The PDK used here is ASAP7 with modified .lib files: the timing, capacitance and power values were changed, while the .lef, .gds and wire RC files are unchanged. All results below are for the modified .lib, and differ from what the original PDK gives.

## src/rtl/hit_flash_scheduler.sv

```systemverilog
// hit_flash_scheduler
// Light-gun hit detection by frame flashing. When a trigger pull is accepted,
// the scheduler draws one all-black frame and then one white frame per live
// target. The photodiode response in each frame decides a hit, a miss, or
// cheat rejection.
//
// Ports
//   clk              pixel clock, rising edge
//   screen_reset     asynchronous, active-high reset
//   frame_tick_i     one-clk pulse at vblank start
//   trigger_i        raw zapper trigger (asynchronous)
//   detect_i         raw zapper photodiode (asynchronous)
//   game_enable_i    high while the game is in play
//   target_active_i  per-target alive mask, latched when a shot is accepted
//   flash_black_o    draw an all-black frame
//   flash_sel_o      one-hot: draw only this target's hit box white
//   shot_fired_o     one-clk pulse when a shot is accepted
//   hit_o, hit_id_o  one-clk hit pulse; hit_id_o holds until the next hit
//   miss_o           one-clk pulse when a shot resolves without a hit
//   cheat_o          one-clk pulse when light is seen in the black frame
//   busy_o           high in every state except IDLE
//
// state    | meaning
// ---------+------------------------------------------------------------
// IDLE     | waiting for a trigger edge while the game is enabled
// WAIT_BLK | shot accepted, waiting for the next frame start
// BLACK    | all-black frame on screen, measuring stray light
// WHITE    | hit box of target cur on screen, measuring light
// HOLD     | shot resolved or aborted, waiting for trigger release
module hit_flash_scheduler #(
  parameter int N_TGT        = 4,
  parameter int DET_MIN      = 8,
  parameter bit CHEAT_REJECT = 1'b1
) (
  input  logic             clk,
  input  logic             screen_reset,
  input  logic             frame_tick_i,
  input  logic             trigger_i,
  input  logic             detect_i,
  input  logic             game_enable_i,
  input  logic [N_TGT-1:0] target_active_i,
  output logic             flash_black_o,
  output logic [N_TGT-1:0] flash_sel_o,
  output logic             shot_fired_o,
  output logic             hit_o,
  output logic [1:0]       hit_id_o,
  output logic             miss_o,
  output logic             cheat_o,
  output logic             busy_o
);

  typedef enum logic [2:0] {IDLE, WAIT_BLK, BLACK, WHITE, HOLD} state_e;

  state_e           state_q, state_d;
  logic [1:0]       trig_sync_q, det_sync_q, fill_q;
  logic             trig_low_q;
  logic [15:0]      det_cnt_q, det_cnt_d;
  logic [N_TGT-1:0] snap_q, snap_d;
  logic [1:0]       cur_q, cur_d;
  logic [1:0]       hit_id_q, hit_id_d;
  logic             shot_q, shot_d, hit_q, hit_d, miss_q, miss_d, cheat_q, cheat_d;

  logic             trig_s, det_s, trig_rise, det_ok;
  logic [2:0]       lowest, nxt;
  logic [N_TGT-1:0] one_hot;

  assign trig_s = trig_sync_q[1];
  assign det_s  = det_sync_q[1];

  // The synchronizer output is only trusted as "released" once both stages
  // hold real samples, so a trigger held through reset never looks like a
  // fresh 0->1 edge.
  assign trig_rise = trig_s & trig_low_q;
  assign det_ok    = det_cnt_q >= 16'(DET_MIN);

  // Returns {found, index} of the lowest set bit of m at or above position from.
  function automatic logic [2:0] find_set(input logic [N_TGT-1:0] m, input int from);
    logic [2:0] r;
    r = 3'b000;
    for (int i = N_TGT - 1; i >= 0; i--) begin
      if (i >= from && m[i]) r = {1'b1, 2'(i)};
    end
    return r;
  endfunction

  assign lowest  = find_set(snap_q, 0);
  assign nxt     = find_set(snap_q, int'(cur_q) + 1);
  assign one_hot = {{(N_TGT-1){1'b0}}, 1'b1} << cur_q;

  always_ff @(posedge clk or posedge screen_reset) begin
    if (screen_reset) begin
      trig_sync_q <= 2'b00;
      det_sync_q  <= 2'b00;
      fill_q      <= 2'b00;
      trig_low_q  <= 1'b0;
    end else begin
      trig_sync_q <= {trig_sync_q[0], trigger_i};
      det_sync_q  <= {det_sync_q[0], detect_i};
      fill_q      <= {fill_q[0], 1'b1};
      trig_low_q  <= fill_q[1] & ~trig_s;
    end
  end

  always_comb begin
    det_cnt_d = det_cnt_q;
    if (frame_tick_i)                     det_cnt_d = 16'd0;
    else if (det_s && det_cnt_q != 16'hFFFF) det_cnt_d = det_cnt_q + 16'd1;
  end

  always_comb begin
    state_d  = state_q;
    snap_d   = snap_q;
    cur_d    = cur_q;
    hit_id_d = hit_id_q;
    shot_d   = 1'b0;
    hit_d    = 1'b0;
    miss_d   = 1'b0;
    cheat_d  = 1'b0;
    case (state_q)
      IDLE: begin
        if (game_enable_i && trig_rise) begin
          shot_d  = 1'b1;
          snap_d  = target_active_i;
          state_d = WAIT_BLK;
        end
      end
      WAIT_BLK: begin
        if (!game_enable_i) state_d = HOLD;
        else if (snap_q == '0) begin
          // Nothing alive to flash: resolve as a miss without drawing anything.
          miss_d  = 1'b1;
          state_d = HOLD;
        end else if (frame_tick_i) state_d = BLACK;
      end
      BLACK: begin
        if (!game_enable_i) state_d = HOLD;
        else if (frame_tick_i) begin
          if (CHEAT_REJECT && det_ok) begin
            cheat_d = 1'b1;
            miss_d  = 1'b1;
            state_d = HOLD;
          end else begin
            cur_d   = lowest[1:0];
            state_d = WHITE;
          end
        end
      end
      WHITE: begin
        if (!game_enable_i) state_d = HOLD;
        else if (frame_tick_i) begin
          if (det_ok) begin
            hit_d    = 1'b1;
            hit_id_d = cur_q;
            state_d  = HOLD;
          end else if (nxt[2]) begin
            cur_d = nxt[1:0];
          end else begin
            miss_d  = 1'b1;
            state_d = HOLD;
          end
        end
      end
      HOLD: begin
        if (!trig_s) state_d = IDLE;
      end
      default: state_d = IDLE;
    endcase
  end

  always_ff @(posedge clk or posedge screen_reset) begin
    if (screen_reset) begin
      state_q   <= IDLE;
      det_cnt_q <= 16'd0;
      snap_q    <= '0;
      cur_q     <= 2'd0;
      hit_id_q  <= 2'd0;
      shot_q    <= 1'b0;
      hit_q     <= 1'b0;
      miss_q    <= 1'b0;
      cheat_q   <= 1'b0;
    end else begin
      state_q   <= state_d;
      det_cnt_q <= det_cnt_d;
      snap_q    <= snap_d;
      cur_q     <= cur_d;
      hit_id_q  <= hit_id_d;
      shot_q    <= shot_d;
      hit_q     <= hit_d;
      miss_q    <= miss_d;
      cheat_q   <= cheat_d;
    end
  end

  // Flash outputs decode straight from state, so they are mutually exclusive
  // and drop the instant reset asserts.
  assign flash_black_o = (state_q == BLACK);
  assign flash_sel_o   = (state_q == WHITE) ? one_hot : '0;
  assign busy_o        = (state_q != IDLE);
  assign shot_fired_o  = shot_q;
  assign hit_o         = hit_q;
  assign hit_id_o      = hit_id_q;
  assign miss_o        = miss_q;
  assign cheat_o       = cheat_q;

endmodule

```

## config.mk

```make
export PLATFORM = asap7
export DESIGN_NAME = hit_flash_scheduler
export DESIGN_NICKNAME = d
export VERILOG_FILES = /design/src/rtl/hit_flash_scheduler.sv
export SDC_FILE = /design/constraint.sdc
export NUM_CORES = 1
export LEC_CHECK = 0
export BC_NLDM_LIB_FILES = /design/modified/asap7sc7p5t_AO_RVT_FF_nldm_211120.lib /design/modified/asap7sc7p5t_INVBUF_RVT_FF_nldm_220122.lib /design/modified/asap7sc7p5t_OA_RVT_FF_nldm_211120.lib /design/modified/asap7sc7p5t_SIMPLE_RVT_FF_nldm_211120.lib /design/modified/asap7sc7p5t_SEQ_RVT_FF_nldm_220123.lib
export BUFFER_PORTS_ARGS = -buffer_cell BUFx2_ASAP7_75t_R
export CAP_MARGIN = 10
export CORE_MARGIN = 1.2
export CORE_UTILIZATION = 40
export CORNER = BC
export CTS_CLUSTER_SIZE = 40
export DETAILED_ROUTE_END_ITERATION = 7
export PLACE_DENSITY_LB_ADDON = 0.25
export SYNTH_ARGS = -nofsm -noshare
export SYNTH_HDL_FRONTEND = slang
export SYNTH_SLANG_ARGS = --single-unit
export TNS_END_PERCENT = 1
```

## constraint.sdc

```tcl
# times in ps, capacitances in fF
create_clock -name clk -period 300 [get_ports clk]
set_clock_uncertainty 5 [all_clocks]
set_input_delay 60 -clock clk [delete_from_list [all_inputs] [get_ports clk]]
set_output_delay 60 -clock clk [all_outputs]
set_load 3 [all_outputs]
```

## asap7_excerpts/config.mk

```make
# From asap7/config.mk (excerpt)
# A value set with ?= is a default, which the design's own settings replace.
export DONT_USE_CELLS          = *x1p*_ASAP7* *xp*_ASAP7*
export DONT_USE_CELLS          += SDF* ICG*
export IO_PLACER_H             ?= M4
export IO_PLACER_V             ?= M5
export MIN_ROUTING_LAYER       ?= M2
export MIN_CLK_ROUTING_LAYER   ?= M4
export MAX_ROUTING_LAYER       ?= M7
```

## asap7_excerpts/tech.lef

```lef
# From asap7/lef/asap7_tech_1x_201209.lef (excerpt)
LAYER M2
  TYPE ROUTING ;
  DIRECTION HORIZONTAL ;
  WIDTH 0.018 ;
  PITCH 0.045 0.036 ;
END M2
LAYER M3
  TYPE ROUTING ;
  DIRECTION VERTICAL ;
  PITCH 0.036 ;
  WIDTH 0.018 ;
END M3
LAYER M4
  TYPE ROUTING ;
  DIRECTION HORIZONTAL ;
  PITCH 0.048 ;
  WIDTH 0.024 ;
END M4
LAYER M5
  TYPE ROUTING ;
  DIRECTION VERTICAL ;
  PITCH 0.048 ;
  WIDTH 0.024 ;
END M5
LAYER M6
  TYPE ROUTING ;
  DIRECTION HORIZONTAL ;
  PITCH 0.064 ;
  WIDTH 0.032 ;
END M6
LAYER M7
  TYPE ROUTING ;
  DIRECTION VERTICAL ;
  PITCH 0.064 ;
  WIDTH 0.032 ;
  TYPE ROUTING ;
  DIRECTION VERTICAL ;
END M7
# From asap7/lef/asap7sc7p5t_28_R_1x_220121a.lef (excerpt)
SITE asap7sc7p5t
  CLASS CORE ;
  SIZE 0.054 BY 0.270 ;
END asap7sc7p5t
```

## asap7_excerpts/setRC.tcl

```tcl
# From asap7/setRC.tcl (excerpt)
# Resistance in kohm and capacitance in fF, per um of wire. Final timing uses extracted values instead.
set_layer_rc -layer M2 -resistance 4.62311E-02 -capacitance 1.84542E-01
set_layer_rc -layer M3 -resistance 3.63251E-02 -capacitance 1.53955E-01
set_layer_rc -layer M4 -resistance 2.03083E-02 -capacitance 1.89434E-01
set_layer_rc -layer M5 -resistance 1.93005E-02 -capacitance 1.71593E-01
set_layer_rc -layer M6 -resistance 1.18619E-02 -capacitance 1.76146E-01
set_layer_rc -layer M7 -resistance 1.25311E-02 -capacitance 1.47030E-01
set_wire_rc -signal -resistance 3.23151E-02 -capacitance 1.73323E-01
set_wire_rc -clock -resistance 5.13971E-02 -capacitance 1.44549E-01
```

## asap7_excerpts/modified/cells.lib

```liberty
/* modified .lib: these are not the original PDK's values */
/* An excerpt, not the whole library; the values are the modified ones that the flow read. It holds,
   for a selection of cell families, the type with the most total area after synthesis of the first
   run. It also covers part of the worst setup path after layout of the first run. Some of that
   path's arcs have their delay table, with only the index points near the path's slews and loads.
   The other tables are samples, cut to their first index points. All files have the units and
   conditions of the first. Other cells, attributes and tables are omitted. */
/* /design/modified/asap7sc7p5t_AO_RVT_FF_nldm_211120.lib (modified) */
library (asap7sc7p5t_AO_RVT_FF_nldm_211120) {
  delay_model : table_lookup;
  capacitive_load_unit (1,ff);
  leakage_power_unit : "1pW";
  time_unit : "1ps";
  voltage_unit : "1V";
  nom_voltage : 0.77;
  lu_table_template (delay_template_7x7_x1) {
    variable_1 : input_net_transition;
    variable_2 : total_output_net_capacitance;
  }
  power_lut_template (power_template_7x7_x1) {
    variable_1 : input_transition_time;
    variable_2 : total_output_net_capacitance;
  }
  cell (AO21x1_ASAP7_75t_R) {
    area : 0.08748;
    leakage_power () {
      value : 41.0076;
    }
    pin (Y) {
      direction : output;
      function : "(A1 * A2) + (B)";
      timing () {
        related_pin : "A1";
        timing_sense : positive_unate;
        timing_type : combinational;
        cell_rise (delay_template_7x7_x1) {
          index_1 ("5, 10, 20");
          index_2 ("0.72, 1.44, 2.88");
          values ( \
            "17.1046, 20.2601, 25.912", \
            "18.3226, 21.4831, 27.1275", \
            "20.339, 23.5574, 29.2619" \
          );
        }
      }
      internal_power () {
        related_pin : "B";
        when : "(!A1 * !A2)";
        rise_power (power_template_7x7_x1) {
          index_1 ("5, 10");
          index_2 ("0.72, 1.44");
          values ( \
            "0.105879, 0.11086", \
            "0.100795, 0.104893" \
          );
        }
      }
    }
    pin (A1) {
      direction : input;
      capacitance : 0.657208;
    }
    pin (A2) {
      direction : input;
      capacitance : 0.672223;
    }
    pin (B) {
      direction : input;
      capacitance : 0.672531;
    }
  }
}
/* /design/modified/asap7sc7p5t_INVBUF_RVT_FF_nldm_220122.lib (modified) */
library (asap7sc7p5t_INVBUF_RVT_FF_nldm_211120) {
  lu_table_template (delay_template_7x7_x1) {
    variable_1 : input_net_transition;
    variable_2 : total_output_net_capacitance;
  }
  power_lut_template (power_template_7x7_x1) {
    variable_1 : input_transition_time;
    variable_2 : total_output_net_capacitance;
  }
  cell (BUFx2_ASAP7_75t_R) {
    area : 0.0729;
    leakage_power () {
      value : 69.5829;
    }
    pin (Y) {
      direction : output;
      function : "A";
    }
    pin (A) {
      direction : input;
      capacitance : 0.490486;
    }
  }
  cell (BUFx3_ASAP7_75t_R) {
    area : 0.08748;
    pin (Y) {
      direction : output;
      function : "A";
      timing () {
        related_pin : "A";
        timing_sense : positive_unate;
        timing_type : combinational;
        cell_rise (delay_template_7x7_x1) {
          index_1 ("10, 20");
          index_2 ("2.88, 5.76, 11.52");
          values ( \
            "22.1664, 26.4966, 34.4573", \
            "26.2425, 30.5916, 38.4877" \
          );
        }
      }
    }
    pin (A) {
      direction : input;
      capacitance : 0.589486;
    }
  }
  cell (INVx1_ASAP7_75t_R) {
    area : 0.04374;
    leakage_power () {
      value : 16.6343;
    }
    pin (Y) {
      direction : output;
      function : "!A";
      internal_power () {
        related_pin : "A";
        rise_power (power_template_7x7_x1) {
          index_1 ("5, 10, 20");
          index_2 ("0.72, 1.44");
          values ( \
            "0.149869, 0.154352", \
            "0.144299, 0.146996", \
            "0.146244, 0.147299" \
          );
        }
      }
    }
    pin (A) {
      direction : input;
      capacitance : 0.69739;
    }
  }
  cell (INVx2_ASAP7_75t_R) {
    area : 0.05832;
    pin (Y) {
      direction : output;
      function : "!A";
      timing () {
        related_pin : "A";
        timing_sense : negative_unate;
        timing_type : combinational;
        cell_rise (delay_template_7x7_x1) {
          index_1 ("20, 40, 80");
          index_2 ("1.44, 2.88, 5.76");
          values ( \
            "12.3884, 16.8943, 23.7584", \
            "16.467, 22.4267, 31.7401", \
            "22.1137, 30.2463, 42.6497" \
          );
        }
      }
    }
    pin (A) {
      direction : input;
      capacitance : 1.34686;
    }
  }
}
/* /design/modified/asap7sc7p5t_OA_RVT_FF_nldm_211120.lib (modified) */
library (asap7sc7p5t_OA_RVT_FF_nldm_211120) {
  lu_table_template (delay_template_7x7_x1) {
    variable_1 : input_net_transition;
    variable_2 : total_output_net_capacitance;
  }
  cell (OA21x2_ASAP7_75t_R) {
    area : 0.10206;
    leakage_power () {
      value : 67.484;
    }
    pin (Y) {
      direction : output;
      function : "(A1 * B) + (A2 * B)";
      timing () {
        related_pin : "A1";
        timing_sense : positive_unate;
        timing_type : combinational;
        cell_rise (delay_template_7x7_x1) {
          index_1 ("5, 10, 20");
          index_2 ("1.44, 2.88, 5.76");
          values ( \
            "17.0425, 19.8, 24.5232", \
            "18.635, 21.3931, 26.1127", \
            "21.6881, 24.4178, 29.1278" \
          );
        }
      }
    }
    pin (A1) {
      direction : input;
      capacitance : 0.661642;
    }
    pin (A2) {
      direction : input;
      capacitance : 0.693884;
    }
    pin (B) {
      direction : input;
      capacitance : 0.680863;
    }
  }
}
/* /design/modified/asap7sc7p5t_SIMPLE_RVT_FF_nldm_211120.lib (modified) */
library (asap7sc7p5t_SIMPLE_RVT_FF_nldm_250407) {
  lu_table_template (delay_template_7x7) {
    variable_1 : input_net_transition;
    variable_2 : total_output_net_capacitance;
  }
  cell (AND3x1_ASAP7_75t_R) {
    area : 0.08748;
    cell_leakage_power : 33.5308;
    leakage_power () {
      value : 33.5308;
    }
    pin (Y) {
      direction : output;
      function : "(A * B * C)";
      timing () {
        related_pin : "C";
        timing_sense : positive_unate;
        timing_type : combinational;
        cell_rise (delay_template_7x7) {
          index_1 ("20, 40");
          index_2 ("0.72, 1.44, 2.88");
          values ( \
            "36.675, 41.7104, 50.3309", \
            "40.0083, 45.1844, 53.9514" \
          );
        }
      }
    }
    pin (A) {
      direction : input;
      capacitance : 0.496525;
    }
    pin (B) {
      direction : input;
      capacitance : 0.46546;
    }
    pin (C) {
      direction : input;
      capacitance : 0.490517;
    }
  }
  cell (AND3x4_ASAP7_75t_R) {
    area : 0.20412;
    pin (Y) {
      direction : output;
      function : "(A * B * C)";
      timing () {
        related_pin : "C";
        timing_sense : positive_unate;
        timing_type : combinational;
        cell_rise (delay_template_7x7) {
          index_1 ("10, 20, 40");
          index_2 ("2.88, 5.76");
          values ( \
            "41.7997, 47.5006", \
            "44.5351, 50.2298", \
            "48.4308, 54.2407" \
          );
        }
      }
    }
    pin (A) {
      direction : input;
      capacitance : 0.824798;
    }
    pin (B) {
      direction : input;
      capacitance : 0.79094;
    }
    pin (C) {
      direction : input;
      capacitance : 0.817904;
    }
  }
  cell (NAND2x1_ASAP7_75t_R) {
    area : 0.08748;
    cell_leakage_power : 37.2416;
    leakage_power () {
      value : 37.2416;
    }
    pin (Y) {
      direction : output;
      function : "(!A) + (!B)";
      timing () {
        related_pin : "A";
        timing_sense : negative_unate;
        timing_type : combinational;
        cell_rise (delay_template_7x7) {
          index_1 ("5, 10, 20");
          index_2 ("0.72, 1.44, 2.88");
          values ( \
            "9.38348, 11.8062, 16.5157", \
            "11.3667, 13.8039, 18.5454", \
            "14.8761, 17.776, 22.7044" \
          );
        }
      }
    }
    pin (A) {
      direction : input;
      capacitance : 1.13293;
    }
    pin (B) {
      direction : input;
      capacitance : 1.13458;
    }
  }
  cell (NOR2x1_ASAP7_75t_R) {
    area : 0.08748;
    cell_leakage_power : 27.9825;
    leakage_power () {
      value : 27.9825;
    }
    pin (Y) {
      direction : output;
      function : "(!A * !B)";
      timing () {
        related_pin : "A";
        timing_sense : negative_unate;
        timing_type : combinational;
        cell_rise (delay_template_7x7) {
          index_1 ("5, 10, 20");
          index_2 ("0.72, 1.44");
          values ( \
            "8.92376, 11.4083", \
            "10.5267, 13.0905", \
            "12.5917, 15.6485" \
          );
        }
      }
    }
    pin (A) {
      direction : input;
      capacitance : 1.00228;
    }
    pin (B) {
      direction : input;
      capacitance : 1.01585;
    }
  }
  cell (OR4x1_ASAP7_75t_R) {
    area : 0.10206;
    cell_leakage_power : 46.4373;
    leakage_power () {
      value : 46.4373;
    }
    pin (Y) {
      direction : output;
      function : "(A) + (B) + (C) + (D)";
      timing () {
        related_pin : "A";
        timing_sense : positive_unate;
        timing_type : combinational;
        cell_rise (delay_template_7x7) {
          index_1 ("5, 10");
          index_2 ("0.72, 1.44, 2.88");
          values ( \
            "10.8746, 13.1199, 17.3309", \
            "12.4284, 14.6764, 18.8997" \
          );
        }
      }
    }
    pin (A) {
      direction : input;
      capacitance : 0.716054;
    }
    pin (B) {
      direction : input;
      capacitance : 0.668873;
    }
    pin (C) {
      direction : input;
      capacitance : 0.667444;
    }
    pin (D) {
      direction : input;
      capacitance : 0.687183;
    }
  }
  cell (TIEHIx1_ASAP7_75t_R) {
    area : 0.04374;
    cell_leakage_power : 0.441071;
    leakage_power () {
      value : 0.441071;
    }
    pin (H) {
      direction : output;
      function : "1";
    }
  }
  cell (XOR2x2_ASAP7_75t_R) {
    area : 0.16038;
    cell_leakage_power : 132.485;
    leakage_power () {
      value : 132.485;
    }
    pin (Y) {
      direction : output;
      function : "(A * !B) + (!A * B)";
      timing () {
        related_pin : "A";
        timing_sense : non_unate;
        timing_type : combinational;
        cell_rise (delay_template_7x7) {
          index_1 ("5, 10");
          index_2 ("1.44, 2.88");
          values ( \
            "36.6146, 40.7124", \
            "38.9404, 43.0448" \
          );
        }
      }
    }
    pin (A) {
      direction : input;
      capacitance : 0.796661;
    }
    pin (B) {
      direction : input;
      capacitance : 0.865392;
    }
  }
}
/* /design/modified/asap7sc7p5t_SEQ_RVT_FF_nldm_220123.lib (modified) */
library (asap7sc7p5t_SEQ_RVT_FF_nldm_220123) {
  lu_table_template (delay_template_7x7) {
    variable_1 : input_net_transition;
    variable_2 : total_output_net_capacitance;
  }
  power_lut_template (passive_power_template_7x1) {
    variable_1 : input_transition_time;
  }
  cell (DFFASRHQNx1_ASAP7_75t_R) {
    area : 0.37908;
    leakage_power () {
      value : 116.309;
    }
    pin (QN) {
      direction : output;
      function : "IQN";
      timing () {
        related_pin : "CLK";
        timing_sense : non_unate;
        timing_type : rising_edge;
        cell_fall (delay_template_7x7) {
          index_1 ("10, 20, 40");
          index_2 ("2.88, 5.76");
          values ( \
            "51.1922, 61.4004", \
            "54.165, 64.3738", \
            "58.5509, 68.7679" \
          );
        }
      }
    }
    pin (CLK) {
      direction : input;
      capacitance : 0.4629;
      internal_power () {
        when : "(!D * !RESETN * !SETN * !QN)";
        rise_power (passive_power_template_7x1) {
          index_1 ("5, 10");
          values ( \
            "0.38802, 0.382406" \
          );
        }
      }
    }
    pin (D) {
      direction : input;
      capacitance : 0.573555;
    }
    pin (RESETN) {
      direction : input;
      capacitance : 0.738676;
    }
    pin (SETN) {
      direction : input;
      capacitance : 1.0713;
    }
    ff (IQN,IQNN) {
      clear : "!SETN";
      clocked_on : "CLK";
      next_state : "!D";
      preset : "!RESETN";
    }
  }
}
```

(results with the modified .lib)
== Cells and area after synthesis of the first run, for the excerpt's cell types ==
{| class="wikitable"
|+ Cells by type
! cell type !! number !! total area (um2)
|-
| DFFASRHQNx1 || 38 || 14.405
|-
| AO21x1 || 15 || 1.312
|-
| INVx1 || 29 || 1.268
|-
| AND3x1 || 13 || 1.137
|-
| OA21x2 || 9 || 0.919
|-
| OR4x1 || 8 || 0.816
|-
| NAND2x1 || 7 || 0.612
|-
| NOR2x1 || 6 || 0.525
|-
| XOR2x2 || 3 || 0.481
|-
| BUFx2 || 6 || 0.437
|-
| BUFx3 || 2 || 0.175
|-
| TIEHIx1 || 1 || 0.044
|-
| types not in the excerpt (24) || 77 || 9.025
|-
| all cells || 214 || 31.157
|}

== Worst setup path after layout of the first run, arc by arc ==
Loads are pin plus wire capacitance. Wire resistance can move a delay away from a plain table lookup.

* Path kind: flip-flop to output port
* Clock arrival at the launching flip-flop: 58.4 ps

{| class="wikitable"
|+ Arcs
! cell type !! timing arc !! transitions !! wire delay to the input (ps) !! slew at the input (ps) !! fanout !! output load (fF) !! arc delay (ps)
|-
| DFFASRHQNx1 || CLK -> QN || rise -> fall || 0.0 || 37.8 || 3 || 2.97 || 58.2
|-
| INVx2 || A -> Y || fall -> rise || 0.5 || 29.6 || 2 || 1.49 || 14.5
|-
| AND3x4 || C -> Y || rise -> rise || 0.1 || 17.1 || 6 || 3.79 || 45.4
|-
| AND3x1 || C -> Y || rise -> rise || 0.6 || 23.8 || 1 || 0.76 || 37.6
|-
| BUFx3 || A -> Y || rise -> rise || 0.1 || 19.2 || 1 || 3.14 || 26.2
|}

* Data arrival time: 241.7 ps
* Required time: 235.0 ps
* Setup slack: -6.7 ps

(results with the modified .lib)
==> flow_metrics.env, run 1 <==
export IMPL_status="complete, but fails checks"
export IMPL_violations="setup timing"
export IMPL_clkTransAtPathRegs_ps=38
export IMPL_pin_count=22
export IMPL_fin_ws_ps=-6.67
export IMPL_grt_pass1_wl_um=871
export IMPL_cts_buffer_depth=2
export IMPL_regToRegSetupSlack_ps=9
export IMPL_r2r_start="det_cnt_q[14]"
export IMPL_grt_overflow=0
export IMPL_via_per_inst=6.09
export IMPL_clock_latency_ps=58
export IMPL_syn_inst=214
export IMPL_synthTopCellsByArea="DFFASRHQNx1 46%, AO21x1 4.2%, INVx1 4.1%"
export IMPL_slew_headroom=0.647
export IMPL_cp_max_fo=6
export IMPL_avgSynthCellArea_um2=0.146
export IMPL_cts_htree_levels=2
export IMPL_grt_pass1_vias=2039
export IMPL_max_freq_mhz=3260
export IMPL_routed_wl_um=530
export IMPL_crit_type="register to primary output"
export IMPL_synth_area_um2=31.2
export IMPL_route_m3_wl_um=270
export IMPL_hold_class="input port to register"
export IMPL_r2r_cells=5
export IMPL_required_ps=235
export IMPL_die_area_um2=126
export IMPL_ant_nets=0
export IMPL_rsz0062_at_grt="true"
export IMPL_rows=32
export IMPL_ys_warn_count=1
export IMPL_yosysTopAreaCell="DFFASRHQNx1"
export IMPL_grtUsagem3=0.113
export IMPL_yosysTopAreaCellShare=0.462
export IMPL_antenna_cells=0
export IMPL_ys_seq_area_frac=0.462
export IMPL_timing_final_crit_share=1.02
export IMPL_drv_slew=0
export IMPL_vias=2179
export IMPL_core_um2=75.6
export IMPL_ir_worst_vdd_v=0.00375
export IMPL_die_h_um=11.2
export IMPL_route_m4_wl_um=39
export IMPL_area_growth_pct=22.2
export IMPL_max_slew_worst_pin_slew_ps=113
export IMPL_numPortBuffers=21
export IMPL_drive_gt1_frac=0.350
export IMPL_grt_max_degree=27
export IMPL_initial_utilization=0.412
export IMPL_dp_cells=344
export IMPL_busiest_layer="M3"
export IMPL_startpoint_type="register"
export IMPL_finalNetCount=303
export IMPL_arrival_ps=242
export IMPL_track_usage=0.0533
export IMPL_gp_congestion=0.571
export IMPL_die_w_um=11.2
export IMPL_hpwl_um=414
export IMPL_ys_ff_latch=38
export IMPL_cts_inserted_buffers=5
export IMPL_drtIter0Drc=47
export IMPL_fillerInstances=428
export IMPL_clockRootBuffer="BUFx2"
export IMPL_maxCapViolations=0
export IMPL_drt_m2_wl_um=202
export IMPL_ys_types=36
export IMPL_wl_per_cell_um=1.48
export IMPL_m2_usage=0.112
export IMPL_use_m4=0.0161
export IMPL_endpoint_kind="primary output"
export IMPL_cts_tree="done"
export IMPL_reg2reg_to="state_q[1]"
export IMPL_power_density_mw_per_mm2=14900
export IMPL_final_cells=358
export IMPL_setup_viol=5
export IMPL_period_minus_slack_ps=307
export IMPL_holdWs_ps=13.5
export IMPL_drc_errors=0
export IMPL_cts_sinks=38
export IMPL_p_leak_nw=12.1
export IMPL_hold_viol=0
export IMPL_endpoint="flash_sel_o[2]"
export IMPL_cp_startpoint="state_q[0]"
export IMPL_dr_pass1_iters=4
synthesized netlist by cell type:
master       count
XOR2x2           3
AOI21x1          5
XNOR2x2          2
OR3x1            9
OR4x2            1
NOR3x1           1
BUFx6f           2
AND4x2           1
BUFx4f           3
AND4x1           5
NOR2x2           1
OA21x2           9
BUFx2            6
AND5x2           2
AND3x2           1
OA211x2          7
OAI21x1          7
OR2x2            6
DFFASRHQNx1     38
BUFx3            2
AND2x2          11
OR5x1            3
AOI211x1         2
TIEHIx1          1
AO21x1          15
INVx1           29
OR4x1            8
AND3x1          13
AOI22x1          2
AOI221x1         1
AO32x1           2
NAND2x1          7
AND5x1           1
AO221x1          1
NOR2x1           6
AND2x4           1
power breakdown:
| group | internal, mW | switching [mW] |
|---|---|---|
| Clock | 0.0281 | 0.0575 |
| Sequential | 0.203 | 0.0298 |
| Combinational | 0.111 | 0.139 |
| Total | 0.343 | 0.226 |
metrics by stage:
stage	utilization	power [mW]	TNS [ps]	area (µm²)	setup WS, ps
floorplan	-	0.439	0	32.8	1.36
global placement	0.486	0.470	0	36.8	14.6
detailed placement	0.486	0.471	0	36.8	12.5
CTS	0.504	0.570	-31.5	38.1	-7.66
global route	0.504	0.589	-83.4	38.1	-17.7
finish	0.504	0.569	-26.7	38.1	-6.67
sequential cells by signal, summed over array words and instances, names as in the netlist, 2 cells and up:
signal / cells
det_cnt_q: 16
cur_q: 2
state_q: 3
fill_q: 2
trig_sync_q: 2
hit_id_o: 2
snap_q: 4
det_sync_q: 2
what timing repair did:
item	4_1_cts	5_1_grt
pin swaps	1	0
hold buffers	2	0
setup endpoints to repair	6	6
endpoints found under the hold margin	2	0
setup buffers	4	0
gates resized for setup	8	0
worst max-delay path, cell delays in order, from the launching register on:
cell and delay (ps):
DFFASRHQNx1 58, INVx2 14, AND3x4 45, AND3x1 38
BUFx3 26
logic make-up after synthesis:
group / share of synthesized area
buffers and inverters: 0.0810
AO/OA/AOI/OAI: 0.182
other: 0.00140
flip-flops: 0.462
XOR/XNOR: 0.0257
AND/OR/NAND/NOR: 0.248
layer usage:
metal | part of all wire | vias to the layer above
M3 | 0.51 | 114
M5 | 0.032 | 0
M4 | 0.074 | 15
M1 | - | 859
M7 | 0 | -
M2 | 0.38 | 1191
M6 | 0 | 0
layout by cell type (no fill, tap or decap), types with 8 or more instances in the layout:
cell type    count
AND2x2          11
AND3x1          12
AO21x1          15
BUFx2           25
BUFx3           27
DFFASRHQNx1     38
INVx1           27
OA21x2           9
OR3x1            9
OR4x1            8
TIEHIx1         39
how the worst min path moves through the flow:
stage          cells after the start  slack (ps)      startpoint             end
2_1_floorplan                      1          31   det_sync_q[0]   det_sync_q[1]
3_3_place_gp                       1          31  trig_sync_q[0]  trig_sync_q[1]
3_5_place_dp                       1          31  trig_sync_q[0]  trig_sync_q[1]
4_1_cts                            2          13       trigger_i  trig_sync_q[0]
5_1_grt                            2          10       trigger_i  trig_sync_q[0]
6_report                           2          14       trigger_i  trig_sync_q[0]
area by class of cell:
| class | instances | area, µm² | share of cell area |
|---|---|---|---|
| repair buffers | 47 | 3.89 | 0.102 |
| inverters | 29 | 1.30 | 0.0341 |
| clock inverters | 1 | 0.0583 | 0.00153 |
| clock buffers | 7 | 0.554 | 0.0145 |
| multi-input cells | 133 | 14.3 | 0.376 |
| well taps | 64 | 1.87 | 0.0490 |
| flip-flops and latches | 38 | 14.4 | 0.378 |
| tie cells | 39 | 1.71 | 0.0448 |
Note: power is estimated with default switching activity, not from simulation.
==> run 2: changes to the inputs <==
- clock period: 300 -> 330 ps (I/O delays scaled with it)
(results with the modified .lib)
==> run 2 against run 1 <==
  * The run now ends clean
  * Clock power down 7.8%
  * Die area unchanged
  * Critical endpoint is now flash_sel_o[3]
  * Sequential power down 8.6%
  * Final cell count down 3.4%
  * Combinational power down 12%
  * Largest cell class unchanged
  * Highest routed layer unchanged
==> flow_metrics.env, run 2 (synthesis gave the netlist of run 1 again) <==
export IMPL_fillerInstances=422
export IMPL_grt_max_degree=27
export IMPL_maxCapViolations=0
export IMPL_endpoint_kind="primary output"
export IMPL_arrival_ps=255
export IMPL_pin_count=22
export IMPL_hold_end="det_sync_q[0]"
export IMPL_antenna_cells=0
export IMPL_via_per_inst=6.28
export IMPL_hold_viol=0
export IMPL_gp_congestion=0.534
export IMPL_pre_cts_ws_ps=23.9
export IMPL_ir_worst_vdd_v=0.00312
export IMPL_slowest_stage="DFFASRHQNx1"
export IMPL_final_cell_mix="39 x TIEHIx1, 38 x DFFASRHQNx1, 29 x INVx1, 26 x BUFx2, 15 x AO21x1"
export IMPL_power_density_mw_per_mm2=13900
export IMPL_status="finished, final reports clean"
export IMPL_final_util=0.489
export IMPL_p_seq_frac=0.416
export IMPL_required_ps=259
export IMPL_cp_cell_sequence="AND3x4 -> AND3x1 -> BUFx2"
export IMPL_p_leak_nw=10.8
export IMPL_top_register="det_cnt_q"
export IMPL_crit_type="register to primary output"
export IMPL_finalPower_mw=0.512
export IMPL_rows=32
export IMPL_busiest_layer="M3"
export IMPL_startpoint_type="register"
export IMPL_fin_ws_ps=3.95
export IMPL_max_slew_worst_pin_slew_ps=114
export IMPL_drtIter0Drc=50
export IMPL_timing_final_crit_share=0.988
export IMPL_r2r_start="det_cnt_q[8]"
export IMPL_use_m4=0.0157
export IMPL_cts_buffer_depth=2
export IMPL_cp_max_fo=9
export IMPL_route_m4_wl_um=37
export IMPL_cpLargestDelayFamily="simple AND/OR/NAND/NOR gates"
export IMPL_track_usage=0.0564
export IMPL_r2r_cells=5
export IMPL_clockRootBuffer="BUFx2"
export IMPL_numPortBuffers=21
export IMPL_initial_utilization=0.412
export IMPL_slew_headroom=0.644
export IMPL_grtUsagem3=0.128
export IMPL_grt_pass1_vias=2024
export IMPL_area_growth_pct=18.7
export IMPL_clock_latency_ps=58
export IMPL_ant_nets=0
export IMPL_cts_sinks=38
export IMPL_die_h_um=11.2
export IMPL_route_m3_wl_um=305
export IMPL_drc_errors=0
export IMPL_grt_pass1_wl_um=917
export IMPL_hold_class="input port to register"
export IMPL_m2_usage=0.112
export IMPL_core_um2=75.6
export IMPL_layout_commonest_cell="TIEHIx1"
export IMPL_hpwl_um=421
export IMPL_hold_start="detect_i"
export IMPL_die_area_um2=126
export IMPL_internal_power_mw=0.307
export IMPL_routed_wl_um=553
export IMPL_drv_slew=0
export IMPL_switching_share=0.401
export IMPL_holdPathStages=2
export IMPL_finalNetCount=291
export IMPL_power_frac_clock=0.154
export IMPL_regToRegSetupSlack_ps=19
export IMPL_vias=2173
export IMPL_cp_buffers_inverters=1
export IMPL_switchingPower_mw=0.205
export IMPL_cts_tree="done"
export IMPL_reg2reg_to="state_q[0]"
export IMPL_drt_m2_wl_um=196
export IMPL_reg_top3="det_cnt_q: 16 flops, snap_q: 4 flops, state_q: 3 flops"
export IMPL_setup_viol=0
export IMPL_drive_gt1_frac=0.316
export IMPL_period_minus_slack_ps=326
export IMPL_clkTransAtPathRegs_ps=37
export IMPL_die_w_um=11.2
export IMPL_max_freq_mhz=3070
export IMPL_worst_path_largest_cell_delay_ps=70
export IMPL_cts_inserted_buffers=5
export IMPL_grt_overflow=0
export IMPL_wl_per_cell_um=1.60
export IMPL_cts_htree_levels=2
export IMPL_largest_reg_flops=16
export IMPL_dr_pass1_iters=4
export IMPL_power_frac_comb=0.430
export IMPL_rsz0062_at_grt="true"
run 2: worst max path at each step:
stage,start,to,slack (ps),depth (start not counted)
after global placement,det_cnt_q[8],state_q[0],27,5
after detailed placement,det_cnt_q[13],state_q[0],24,5
after floorplan,det_cnt_q[8],state_q[1],30,6
after CTS,state_q[2],flash_black_o,4,2
final,state_q[2],flash_sel_o[3],4,3
after global routing,state_q[2],flash_sel_o[3],-3,3
run 2: power groups by stage:
stage                     registers, mW  clock network [mW]  logic (mW)
after floorplan                   0.208                   0       0.191
after global placement            0.221                   0       0.204
after detailed placement          0.221                   0       0.205
after CTS                         0.213              0.0812       0.219
after global routing              0.216              0.0863       0.231
final                             0.213              0.0789       0.220
run 2: through the flow:
step | cell area, µm² | hold slack, ps | setup TNS, ps | std cells
6_report | 37.0 | 19.3 | 0 | 346
5_1_grt | 37.0 | 13.4 | -4.86 | 346
4_1_cts | 36.9 | 17.8 | 0 | 346
3_5_place_dp | 35.8 | 31.6 | 0 | 333
3_3_place_gp | 35.8 | 30.6 | 0 | 333
2_1_floorplan | 32.8 | 30.6 | 0 | 252
run 2: area by class of cell:
type                    instances  area, µm²  share of cell area
repair buffers                 35       2.83              0.0765
clock buffers                   7      0.554              0.0150
tie cells                      39       1.71              0.0461
well taps                      64       1.87              0.0505
flip-flops and latches         38       14.4               0.389
inverters                      29       1.27              0.0343
clock inverters                 1     0.0583             0.00158
multi-input cells             133       14.3               0.387
run 2: routing by layer:
metal | part of all wire | up-vias
M1 | - | 835
M2 | 0.35 | 1228
M3 | 0.55 | 93
M4 | 0.067 | 17
M5 | 0.025 | 0
M6 | 0 | 0
M7 | 0 | -
run 2: worst reg2reg max path, stage by stage, from the launching register on:
cell	delay, ps
DFFASRHQNx1	65
AND4x1	59
AND5x2	68
AND4x2	63
NOR2x2	19
AOI221x1	18
run 2: timing repair:
item	CTS	global route
gates resized for setup	1	4
hold endpoints to repair	2	0
setup buffers	3	0
setup endpoints to repair	4	5
hold buffers	2	0
gates cloned	0	0
==> run 3: changes to the inputs <==
- CORE_UTILIZATION: 40 -> 59
- PLACE_DENSITY: default -> 0.85
- PLACE_DENSITY_LB_ADDON: 0.25 -> default
(results with the modified .lib)
==> run 3 against run 2 <==
  * Critical path depth increased by 1
  * Clock power decreased by 2%
  * First-iteration DRC count fell by 8.0%
  * Sequential power about the same
  * Routed wire length shrank 7.1%
  * Sequential share of layout area is 0.53 points higher
==> flow_metrics.env, run 3 (synthesis gave the netlist of run 1 again) <==
export IMPL_via_per_inst=6.38
export IMPL_cts_htree_levels=2
export IMPL_final_cell_mix="39 x TIEHIx1, 38 x DFFASRHQNx1, 29 x INVx1, 29 x BUFx2, 15 x AO21x1"
export IMPL_drtIter0Drc=46
export IMPL_die_w_um=9.67
export IMPL_max_slew_worst_pin_slew_ps=109
export IMPL_area_growth_pct=17.1
export IMPL_rows=26
export IMPL_tns_ps=0
export IMPL_cts_inserted_buffers=5
export IMPL_grt_overflow=0
export IMPL_arrival_ps=247
export IMPL_drc_errors=0
export IMPL_clock_latency_ps=58
export IMPL_pin_count=22
export IMPL_gp_congestion=0.601
export IMPL_drv_slew=0
export IMPL_track_usage=0.0737
export IMPL_core_um2=50.4
export IMPL_r2r_start="det_cnt_q[6]"
export IMPL_cts_tree="done"
export IMPL_antenna_cells=0
export IMPL_final_util=0.724
export IMPL_routed_wl_um=514
export IMPL_vias=2126
export IMPL_die_h_um=9.67
export IMPL_hpwl_um=397
export IMPL_cp_startpoint="state_q[1]"
export IMPL_ant_nets=0
export IMPL_route_m3_wl_um=275
export IMPL_die_area_um2=93.4
export IMPL_clockRootBuffer="BUFx2"
export IMPL_final_cells=333
export IMPL_setup_viol=0
export IMPL_numPortBuffers=21
export IMPL_pre_cts_ws_ps=21.4
export IMPL_crit_type="register to primary output"
export IMPL_layout_commonest_cell="TIEHIx1"
export IMPL_slew_headroom=0.659
export IMPL_grt_max_degree=27
export IMPL_dp_cells=319
export IMPL_startpoint_type="register"
export IMPL_drt_m2_wl_um=173
export IMPL_endpoint_kind="primary output"
export IMPL_holdWs_ps=20.4
export IMPL_hold_viol=0
export IMPL_finalPower_mw=0.509
export IMPL_status="finished, final reports clean"
export IMPL_period_minus_slack_ps=318
export IMPL_grt_pass1_vias=2017
export IMPL_dr_pass1_iters=4
export IMPL_hold_class="input port to register"
export IMPL_largest_reg_flops=16
export IMPL_required_ps=259
export IMPL_max_freq_mhz=3150
export IMPL_drive_gt1_frac=0.310
export IMPL_slowest_stage="DFFASRHQNx1"
export IMPL_fin_ws_ps=12.1
export IMPL_final_area_um2=36.5
export IMPL_place_area_um2=35.3
export IMPL_timing_final_crit_share=0.963
export IMPL_p_leak_nw=10.6
export IMPL_reg_top3="det_cnt_q: 16 flops, snap_q: 4 flops, state_q: 3 flops"
export IMPL_cts_sinks=38
export IMPL_hold_start="trigger_i"
export IMPL_cp_cell_sequence="INVx1 -> AND3x4 -> AND3x1 -> BUFx2"
export IMPL_ir_worst_vdd_v=0.00260
export IMPL_maxCapViolations=0
export IMPL_grt_pass1_wl_um=883
export IMPL_finalNetCount=290
export IMPL_cts_buffer_depth=2
export IMPL_top_register="det_cnt_q"
export IMPL_worst_path_largest_cell_delay_ps=53
export IMPL_clkTransAtPathRegs_ps=38
export IMPL_cp_max_fo=7
export IMPL_wl_per_cell_um=1.54
export IMPL_power_density_mw_per_mm2=14000
export IMPL_initial_utilization=0.618
export IMPL_route_m4_wl_um=48
export IMPL_rsz0062_at_grt="false"
[run 3: where the power goes]
| group | internal [mW] | total (mW) | switching, mW |
|---|---|---|---|
| logic | 0.0960 | 0.220 | 0.124 |
| registers | 0.185 | 0.212 | 0.0269 |
| clock network | 0.0256 | 0.0773 | 0.0517 |
| total | 0.306 | 0.509 | 0.203 |
[run 3: final timing paths]
check / to / slack [ps] / depth (start not counted)
max: flash_sel_o[0] / 12 / 4
min: trig_sync_q[0] / 20 / 2
min reg2reg: trig_sync_q[1] / 30 / 1
max in group asynchronous: snap_q[3] / 208 / 3
min in group asynchronous: trig_sync_q[1] / 27 / 2
max reg2reg: state_q[1] / 14 / 5
[run 3: worst max-delay path: cells and delay by family, from the launching register on]
kind | cells | cell delay [ps]
and+or+nand+nor | 2 | 86
buffers and inverters | 2 | 49
DFF | 1 | 53
[run 3: layout make-up]
class                   count  area, µm²
clock buffers               7      0.554
clock inverters             1     0.0583
fillers                   276       13.9
inverters                  29       1.27
multi-input cells         133       14.3
flip-flops and latches     38       14.4
well taps                  52       1.52
tie cells                  39       1.71
repair buffers             34       2.70
[run 3: per-layer routing]
layer / up-vias / part of all wire / track usage
M4: 16 / 0.093 / 0.0221
M3: 129 / 0.54 / 0.165
M2: 1148 / 0.34 / 0.145
M1: 833 / - / -
M6: 0 / 0 / 0
M7: - / 0 / 0
M5: 0 / 0.031 / 0.0225
[run 3: repair_timing]
item,CTS,global route
resized for setup,1,0
hold endpoints to repair,0,2
hold buffers,0,2
pin swaps,0,0
endpoints found under the setup margin,5,5
setup buffers,3,1
